## src/rtl/interface_wb_pkg.sv

```systemverilog
// interface_wb_pkg: shared FSM state type, lane count and default lane width
package interface_wb_pkg;
  typedef enum logic [1:0] {IDLE, RUN, DRAIN} state_t;
  localparam int LANES = 4;
  localparam int DEF_DW = 64;
endpackage

```

## src/rtl/interface_wb_permw.sv

```systemverilog
// interface_wb_permw: combinational inverse lane rotation, q[(i+sel)%4] = d[i]
module interface_wb_permw #(
  parameter int DW = 64
) (
  input  logic [1:0]    sel,
  input  logic [DW-1:0] d0,
  input  logic [DW-1:0] d1,
  input  logic [DW-1:0] d2,
  input  logic [DW-1:0] d3,
  output logic [DW-1:0] q0,
  output logic [DW-1:0] q1,
  output logic [DW-1:0] q2,
  output logic [DW-1:0] q3
);
  assign q0 = sel == 2'd0 ? d0 : sel == 2'd1 ? d3 : sel == 2'd2 ? d2 : d1;
  assign q1 = sel == 2'd0 ? d1 : sel == 2'd1 ? d0 : sel == 2'd2 ? d3 : d2;
  assign q2 = sel == 2'd0 ? d2 : sel == 2'd1 ? d1 : sel == 2'd2 ? d0 : d3;
  assign q3 = sel == 2'd0 ? d3 : sel == 2'd1 ? d2 : sel == 2'd2 ? d1 : d0;
endmodule

```

## src/rtl/interface_wb.sv

```systemverilog
// interface_wb: frame writer that rotates four lanes per beat into IOBUF or FSC banks.
// Optional sticky ERR output for beats arriving outside a frame: define INTERFACE_WB_ERR_EN.
module interface_wb
  import interface_wb_pkg::*;
#(
  parameter int ADDR_W = 6,
  parameter int DW = DEF_DW
) (
  input  logic              clk,
  input  logic              rst_n,
  input  logic              start,
  input  logic              sel_itr,
  input  logic              valid_in,
  input  logic [DW-1:0]     d0,
  input  logic [DW-1:0]     d1,
  input  logic [DW-1:0]     d2,
  input  logic [DW-1:0]     d3,
  output logic [DW-1:0]     q0,
  output logic [DW-1:0]     q1,
  output logic [DW-1:0]     q2,
  output logic [DW-1:0]     q3,
  output logic [ADDR_W-1:0] addr,
  output logic              we_iobuf,
  output logic              we_fsc,
  output logic              busy,
  output logic              done
`ifdef INTERFACE_WB_ERR_EN
  ,
  output logic              err
`endif
);
  localparam int ND = (ADDR_W + 1) / 2;
  state_t state_q, state_d;
  logic [ADDR_W-1:0] cnt;
  logic dst;
  logic [2*ND-1:0] cnt_p;
  logic [$clog2(LANES)-1:0] sel;
  logic [DW-1:0] p0, p1, p2, p3;
  logic go, acc, last;
  assign go = state_q == IDLE && start;
  assign acc = state_q == RUN && valid_in;
  assign last = acc && &cnt;
  assign busy = state_q != IDLE;
  assign cnt_p = (2*ND)'(cnt);
  // Rotation amount: sum of the beat counter's 2-bit digits, wrapping mod 4
  always_comb begin
    sel = '0;
    for (int i = 0; i < ND; i++) sel = sel + cnt_p[2*i +: 2];
  end
  interface_wb_permw #(.DW(DW)) u_permw (
    .sel(sel), .d0(d0), .d1(d1), .d2(d2), .d3(d3),
    .q0(p0), .q1(p1), .q2(p2), .q3(p3)
  );
  // Next state: DRAIN is the single cycle carrying the last write and DONE
  always_comb state_d = go ? RUN : last ? DRAIN : state_q == DRAIN ? IDLE : state_q;
  // State register, beat counter and destination latched at frame start
  always_ff @(posedge clk or negedge rst_n) begin
    if (!rst_n) begin
      state_q <= IDLE;
      cnt <= '0;
      dst <= 1'b0;
    end else begin
      state_q <= state_d;
      if (go) begin
        cnt <= '0;
        dst <= sel_itr;
      end else if (acc) cnt <= cnt + 1'b1;
    end
  end
  // Output register: data/address hold between accepted beats, strobes pulse
  always_ff @(posedge clk or negedge rst_n) begin
    if (!rst_n) begin
      {q0, q1, q2, q3} <= '0;
      addr <= '0;
      we_iobuf <= 1'b0;
      we_fsc <= 1'b0;
      done <= 1'b0;
    end else begin
      if (acc) begin
        {q0, q1, q2, q3} <= {p0, p1, p2, p3};
        addr <= cnt;
      end
      we_iobuf <= acc && !dst;
      we_fsc <= acc && dst;
      done <= last;
    end
  end
`ifdef INTERFACE_WB_ERR_EN
  // Sticky flag for beats offered while no frame is accepting them
  always_ff @(posedge clk or negedge rst_n) begin
    if (!rst_n) err <= 1'b0;
    else if (valid_in && state_q != RUN) err <= 1'b1;
  end
`endif
endmodule

```

## config.mk

```make
export PLATFORM = ihp-sg13g2
export DESIGN_NAME = interface_wb
export DESIGN_NICKNAME = d
export VERILOG_FILES = /design/src/rtl/interface_wb_pkg.sv /design/src/rtl/interface_wb_permw.sv /design/src/rtl/interface_wb.sv
export SDC_FILE = /design/constraint.sdc
export NUM_CORES = 1
export LEC_CHECK = 0
export BUFFER_PORTS_ARGS = -buffer_cell sg13g2_buf_2
export CORE_ASPECT_RATIO = 1.4
export CORE_MARGIN = 20
export CORE_UTILIZATION = 58
export CTS_BUF_LIST = sg13g2_buf_4 sg13g2_buf_8
export CTS_CLUSTER_SIZE = 7
export DETAILED_ROUTE_END_ITERATION = 6
export PLACE_DENSITY_LB_ADDON = 0.25
export SYNTH_ARGS = -nofsm -noshare
export SYNTH_HDL_FRONTEND = slang
export SYNTH_SLANG_ARGS = --single-unit
```

## constraint.sdc

```tcl
create_clock -name clk -period 1.8 [get_ports clk]
set_input_delay 0.36 -clock clk [delete_from_list [all_inputs] [get_ports clk]]
set_output_delay 0.36 -clock clk [all_outputs]
set_load 0.02 [all_outputs]
```

==> metrics.md, run 1 <==
| Metric | Value |
|---|---|
| Clock Root Buffer | buf_8 |
| CTS tree | built |
| Max clock buf depth | 3 |
| Hold buffers post-CTS | 0 |
| Startpoint type of the worst setup path | flop |
| Library cells used by synthesis | 23 |
| Final setup TNS | 0 ns |
| Synth Warn # | 1 |
| DRT iter0 DRCs | 2,240 |
| Post-synth top flop | dfrbpq_1 |
| Antenna cells | 0 |
| Compound-Gate Fraction of Synth Area | 13.9% |
| Antenna violations before repair | 0 |
| Actual slew at the worst max-slew pin | 0.490 ns |
| Dpl ws | 0.0110 ns |
| Worst skew pair latency | 0.31 ns |
| Routed vias | 26,200 |
| Final net count | 4,097 |
| Avg Synthesized Cell Area | 14.2 µm² |
| DR pass1 iterations | 5 |
| Max-fanout violation count | 0 |
| Grt ovf | 0 |
| Io pins | 527 |
| Post-synthesis mux area share | 16.9% |
| Critical Path AT | 1.87 ns |
| RSZ-0062 raised after global routing | false |
| Rel. slew slack | 80.5% |
| Peak supply drop | 25.6 mV |
| #FFs+latches synth | 274 |
| Routed wire per std cell | 31.9 µm |
| H-tree depth | 3 |
| Post-synthesis simple-gate area fraction | 25.4% |
| First-pass GRT wire length | 181,000 µm |
| Initial Utilization | 58.9% |
| Status | finished, final reports clean |
| Die width | 267 µm |
| Seq/Total Area, Yosys | 32.0% |
| Num rows | 83 |
| Leakage power | 1650 nW |
| Largest family of logic cells by synthesized area | simple AND/OR/NAND/NOR gates |
| Final Cell Area | 0.0500 mm² |
| Final period util | 94.7% |
| Kind of critical path | reg2reg |
| Dpl cell area | 0.0488 mm² |
| Tap Count | 0 |
| Achievable Freq | 587 MHz |
| Die height | 358 µm |
| Clock transition at the registers of the reported paths | 0.03 ns |
| Total nets after synthesis | 3,217 |
| Slew Viols, Final | 0 |
| Worst Setup End Kind | flop |
| P per Cell Area | 966 mW/mm² |
| # fillers | 3,523 |
| Worst setup margin | 0.0956 ns |
| Max-cap violations | 0 |
| Critical Path Fanout Max | 8 |
| Hold Fails Final Rpt | 0 |
| Gpl congestion | 0.670 |
| DRC | 0 |
| Clock Skew | 0.0129 ns |
| Worst endpoint required time | 1.96 ns |
| Port Buffers | 526 |
| Mapped Cells | 2,956 |
| Number of CTS-inserted buffers | 49 |
| Post-route ant nets | 0 |
| Area growth syn-to-layout | 19.2% |
| Final Power | 48.3 mW |
| Core Region | 0.0712 mm² |
| CTS Sinks | 274 |
| Area of the die | 0.0957 mm² |
| WL final | 122,000 µm |
| GRT Total Usage | 16.2% |
| Final Critical Period | 1.70 ns |
| Hpwl dp | 103,000 µm |
| Hold Path Class | in2reg |
| Cell Area, Synth | 0.0420 mm² |
| Share of cells above drive strength 1 | 18.9% |
| Vias in the first global route | 24,400 |
| Vias/cell | 6.83 |
| Xor/xnor share of the synthesized area | 0.450% |
| Final setup viols | 0 |
| Pin count of the biggest net entering global routing | 9 |
## power by group
| group | internal (mW) | switching, mW |
|---|---|---|
| combinational | 13.7 | 16.9 |
| sequential | 12.7 | 1.29 |
| clock | 2.01 | 1.71 |
## kinds of logic (layout without fill, tap and decap cells)
kind of cell | Yosys count | after routing
buffers and inverters | 587 | 1467
multiplexers | 390 | 390
XOR/XNOR | 13 | 13
flip-flops | 274 | 274
AO/OA/AOI/OAI | 643 | 643
AND/OR/NAND/NOR | 1049 | 1049
## cell usage after synthesis, types with 2 or more instances
library cell / n / area share (%)
buf_1: 86 / 1.5
buf_4: 35 / 1.2
nand4_1: 384 / 10
o21ai_1: 385 / 8.3
and3_1: 259 / 7.8
nand2_1: 259 / 4.5
mux2_1: 390 / 17
nand3_1: 129 / 2.8
nand2b_1: 2 / 0.043
a21oi_1: 256 / 5.5
xor2_1: 4 / 0.14
dfrbpq_1: 274 / 32
a21o_1: 2 / 0.061
inv_1: 259 / 3.4
xnor2_1: 9 / 0.31
buf_2: 184 / 4.0
nor2_1: 11 / 0.19
buf_8: 23 / 1.3
## worst paths after layout
check                           startpoint  endpoint  slack, ns  cells past startpoint
min in group asynchronous            rst_n    q0[24]       0.54                      2
worst max-delay path                cnt[5]    q0[55]        0.1                     10
worst min-delay path               sel_itr       dst       0.27                      2
worst min register to register         dst  we_iobuf       0.28                      1
max in group asynchronous            rst_n    q0[47]       0.61                      5
worst max register to register      cnt[5]    q0[55]        0.1                     10
## routing by layer
metal / GRT usage [%] / vias to the layer above / wire length [µm]
Metal5: 0.0500 / - / 305
Metal4: 1.36 / 32 / 10300
Metal3: 25.4 / 1642 / 55300
Metal2: 39.4 / 11900 / 56600
Metal1: - / 12600 / -
## critical path, stage by stage, from the launching register on
cell      delay, ns
dfrbpq_1       0.22
xnor2_1        0.12
xnor2_1        0.17
buf_8          0.14
buf_1          0.09
buf_8          0.09
buf_2          0.14
buf_1          0.14
mux2_1         0.19
o21ai_1        0.12
nand4_1        0.14
## state kept, by name, indices dropped and copies added (netlist names), 2 cells and up
signal,cells
q0,64
q2,64
state_q,2
addr,6
cnt,6
q1,64
q3,64
## per-stage QoR
stage / instances / util [%] / hold slack, ns
final: 3836 / 70.2 / 0.269
after global routing: 3836 / 70.2 / 0.216
after CTS: 3835 / 70.1 / 0.229
after detailed placement: 3784 / 68.5 / 0.265
after global placement: 3780 / 68.4 / 0.265
after floorplan: 2956 / - / 0.243
## final cells by class
type                    instances  area, µm²  share of cell area (%)
flip-flops and latches        274      13400                    26.8
inverters                     259       1410                    2.82
multi-input cells            2095      23800                    47.5
clock inverters                 2       16.3                  0.0327
repair buffers               1157      10200                    20.4
clock buffers                  49       1160                    2.31
## timing repair
| item | in CTS | in global routing |
|---|---|---|
| setup buffers | 0 | 1 |
| endpoints found under the hold margin | 0 | 0 |
| gates cloned | 0 | 0 |
| endpoints found under the setup margin | 1 | 49 |
| resized for setup | 1 | 21 |
| pin swaps | 0 | 8 |
## cell usage in the layout (no fill, tap or decap), drive strengths merged
master / n
a21o: 2
a21oi: 256
and2: 1
and3: 259
buf: 1206
dfrbpq: 274
inv: 261
mux2: 390
nand2: 260
nand2b: 2
nand3: 129
nand3b: 1
nand4: 384
nor2: 11
nor3: 1
o21ai: 385
or2: 1
xnor2: 9
xor2: 4
No activity file was read; power rests on OpenSTA's default activity.
==> run 2, diff against run 1 <==
--- a/config.mk
+++ b/config.mk
@@ -5,7 +5,7 @@
 export SDC_FILE = /design/constraint.sdc
 export NUM_CORES = 1
 export LEC_CHECK = 0
-export BUFFER_PORTS_ARGS = -buffer_cell sg13g2_buf_2
+export BUFFER_PORTS_ARGS = -buffer_cell sg13g2_buf_4
 export CORE_ASPECT_RATIO = 1.4
 export CORE_MARGIN = 20
 export CORE_UTILIZATION = 58
==> run 2 against run 1 <==
Against the previous run: critical path depth is 1 lower; wire length up 2.3%; register-to-register slack lost 0.03 ns; largest cell class unchanged; critical endpoint is now q0[52]; sequential share of layout area is 1.5 points lower; worst hold slack lost 0.013 ns; cell area is 5.9% higher.
==> metrics.md, run 2 (synthesized netlist as in run 1, its figures left out) <==
| Metric | Value |
|---|---|
| Critical Path Fanout Max | 8 (unchanged) |
| Grt ovf | 0 (unchanged) |
| Critical Path AT | 1.89 ns (+0.02 ns) |
| Final Critical Period | 1.74 ns (+0.0308 ns) |
| GRT Total Usage | 16.6% (+0.45 points) |
| P per Cell Area | 945 mW/mm² (-2.2%) |
| Hpwl dp | 106,000 µm (+3.3%) |
| Dpl ws | -0.0427 ns (-0.0538 ns) |
| Vias/cell | 6.90 (+1.0%) |
| CTS Sinks | 274 (unchanged) |
| Antenna cells | 0 (unchanged) |
| Rel. slew slack | 84.1% (+3.6 points) |
| DRC | 0 (unchanged) |
| Clock Skew | 0.0110 ns (-0.00185 ns) |
| Status | finished, final reports clean |
| Crit path top cell by count | buf_2 |
| Worst Hold Depth | 2 (unchanged) |
| RSZ-0062 raised after global routing | true |
| Pin count of the biggest net entering global routing | 9 (unchanged) |
| Worst Setup End Kind | flop |
| Area growth syn-to-layout | 26.2% |
| Buf/Inv on CP | 4 (-1) |
| Routed vias | 26,500 (+1.2%) |
| Max clock buf depth | 3 (unchanged) |
| DRT iter0 DRCs | 2,351 (+5.0%) |
| Peak supply drop | 35.4 mV (+38%) |
| Startpoint type of the worst setup path | flop |
| Actual slew at the worst max-slew pin | 0.400 ns (-0.0898 ns) |
| Hold worst-path end | dst |
| Clock Root Buffer | buf_8 |
| Achievable Freq | 576 MHz (-1.8%) |
| Antenna violations before repair | 0 (unchanged) |
| Largest stage delay, worst path | 0.26 ns (+0.04 ns) |
| Cell count along the critical path | 9 (-1) |
| Gpl congestion | 0.676 (+0.81%) |
| Routed wire per std cell | 32.6 µm (+2.1%) |
| Io pins | 527 (unchanged) |
| Worst R2R End | q0[52] |
| CTS tree | built |
| Register-to-Register Path Depth | 9 (-1) |
| Final net count | 4,105 (+0.20%) |
| Slew Viols, Final | 0 (unchanged) |
| Max-cap violations | 0 (unchanged) |
| Hold Fails Final Rpt | 0 (unchanged) |
| Kind of critical path | reg2reg |
| Wire length on Metal2 | 57,500 µm (+1.5%) |
| R2R Path Start | cnt[2] |
| WL final | 125,000 µm (+2.3%) |
| CP max-delay cell | dfrbpq_1 |
| Hold Crit Start | sel_itr |
| Die width | 267 µm (unchanged) |
| Port Buffers | 526 (unchanged) |
| Vias in the first global route | 24,600 (+0.75%) |
| Worst endpoint required time | 1.96 ns (about the same) |
| CP top delay family | buffers and inverters |
| Clock transition at the registers of the reported paths | 0.03 ns (about the same) |
| H-tree depth | 3 (unchanged) |
| R2r setup slk | 0.06 ns (-0.03 ns) |
| First-pass GRT wire length | 185,000 µm (+2.6%) |
| Leakage power | 1580 nW (-4.3%) |
| Worst skew pair latency | 0.31 ns (about the same) |
| Post-route ant nets | 0 (unchanged) |
| Tap Count | 0 (unchanged) |
| Hold Path Class | in2reg |
| Die height | 358 µm (unchanged) |
| Num rows | 83 (unchanged) |
| Worst setup margin | 0.0648 ns (-0.0308 ns) |
| Max-fanout violation count | 0 (unchanged) |
| Final Power | 50.1 mW (+3.6%) |
| DR pass1 iterations | 5 (unchanged) |
| CP cell instances | o21ai_1 -> buf_4 -> buf_2 -> buf_2 -> buf_2 -> a21oi_1 -> mux2_1 -> o21ai_1 -> nand4_1 |
| Wire length on Metal4 | 12,100 µm (+18%) |
| Metal3 WL | 54,800 µm (-0.83%) |
| Area of the die | 0.0957 mm² (unchanged) |
| Core Region | 0.0712 mm² (unchanged) |
| Number of CTS-inserted buffers | 49 (unchanged) |
| Commonest non-fill, non-tap cells in the layout | 547 x buf_4, 486 x buf_1, 390 x mux2_1 |
| Share of cells above drive strength 1 | 19.1% (+0.17 points) |
| Most common cell after layout, fill and taps aside | buf_4 |
| Final setup viols | 0 (unchanged) |
| Initial Utilization | 58.9% (unchanged) |
| Hold buffers post-CTS | 0 (unchanged) |
| Final period util | 96.4% (+1.7 points) |
## run 2: changes by cell type in the layout (fill, tap and decap cells not counted)
| cell | delta |
|---|---|
| buf_4 | +524 |
| buf_8 | +3 |
| buf_2 | -518 |
| buf_16 | -1 |
## run 2: final cells by class
type | count | area [µm²]
Multi-Input combinational cell | 2095 | 23800
Timing Repair Buffer | 1165 | 13200
Sequential cell | 274 | 13400
Clock buffer | 49 | 1160
Inverter | 259 | 1410
Fill cell | 3165 | 18300
Clock inverter | 2 | 16.3
## run 2: power breakdown
group | switching (mW) | total, mW | internal [mW]
Sequential | 1.44 | 14.1 | 12.7
Combinational | 17.1 | 32.2 | 15.1
Clock | 1.67 | 3.69 | 2.01
Total | 20.2 | 50.1 | 29.8
## run 2: worst max-delay path by stage
stage                        start  endpoint  slack, ns
final                       cnt[2]    q0[52]       0.06
after global routing        cnt[2]    q0[41]      -0.03
after CTS                   cnt[5]    q0[52]       0.03
after detailed placement  valid_in    q3[53]      -0.04
after global placement    valid_in    q2[48]       0.07
after floorplan             cnt[5]    q0[33]       0.49
## run 2: routing by layer
layer	track usage [%]	vias to the layer above	share of wire, %
Metal1	-	12600	-
Metal2	40.6	12000	46
Metal3	25.5	1866	44
Metal4	1.75	39	9.6
Metal5	0.343	-	0.72
## run 2: what timing repair did
action	4_1_cts	5_1_grt
gates cloned	0	0
pin swaps	1	5
setup buffers	1	3
gates resized for setup	1	27
setup endpoints to repair	7	60
hold endpoints to repair	0	0
## run 2: worst reg2reg max path, stage by stage, from the launching register on
cell and delay, ns:
dfrbpq_1 0.26, o21ai_1 0.18, buf_4 0.18, buf_2 0.15, buf_2 0.13, buf_2 0.13
a21oi_1 0.11, mux2_1 0.15, o21ai_1 0.13, nand4_1 0.16
## run 2: per-stage QoR
step	util, %	instances	setup TNS, ns	hold WS [ns]	cell area (µm²)
after detailed placement	72.5	3789	-0.123	0.258	51700
after global placement	72.5	3784	0	0.250	51600
final	74.3	3844	0	0.256	52900
after global routing	74.3	3844	-0.428	0.199	52900
after floorplan	-	2956	0	0.243	42000
after CTS	74.2	3841	0	0.218	52800
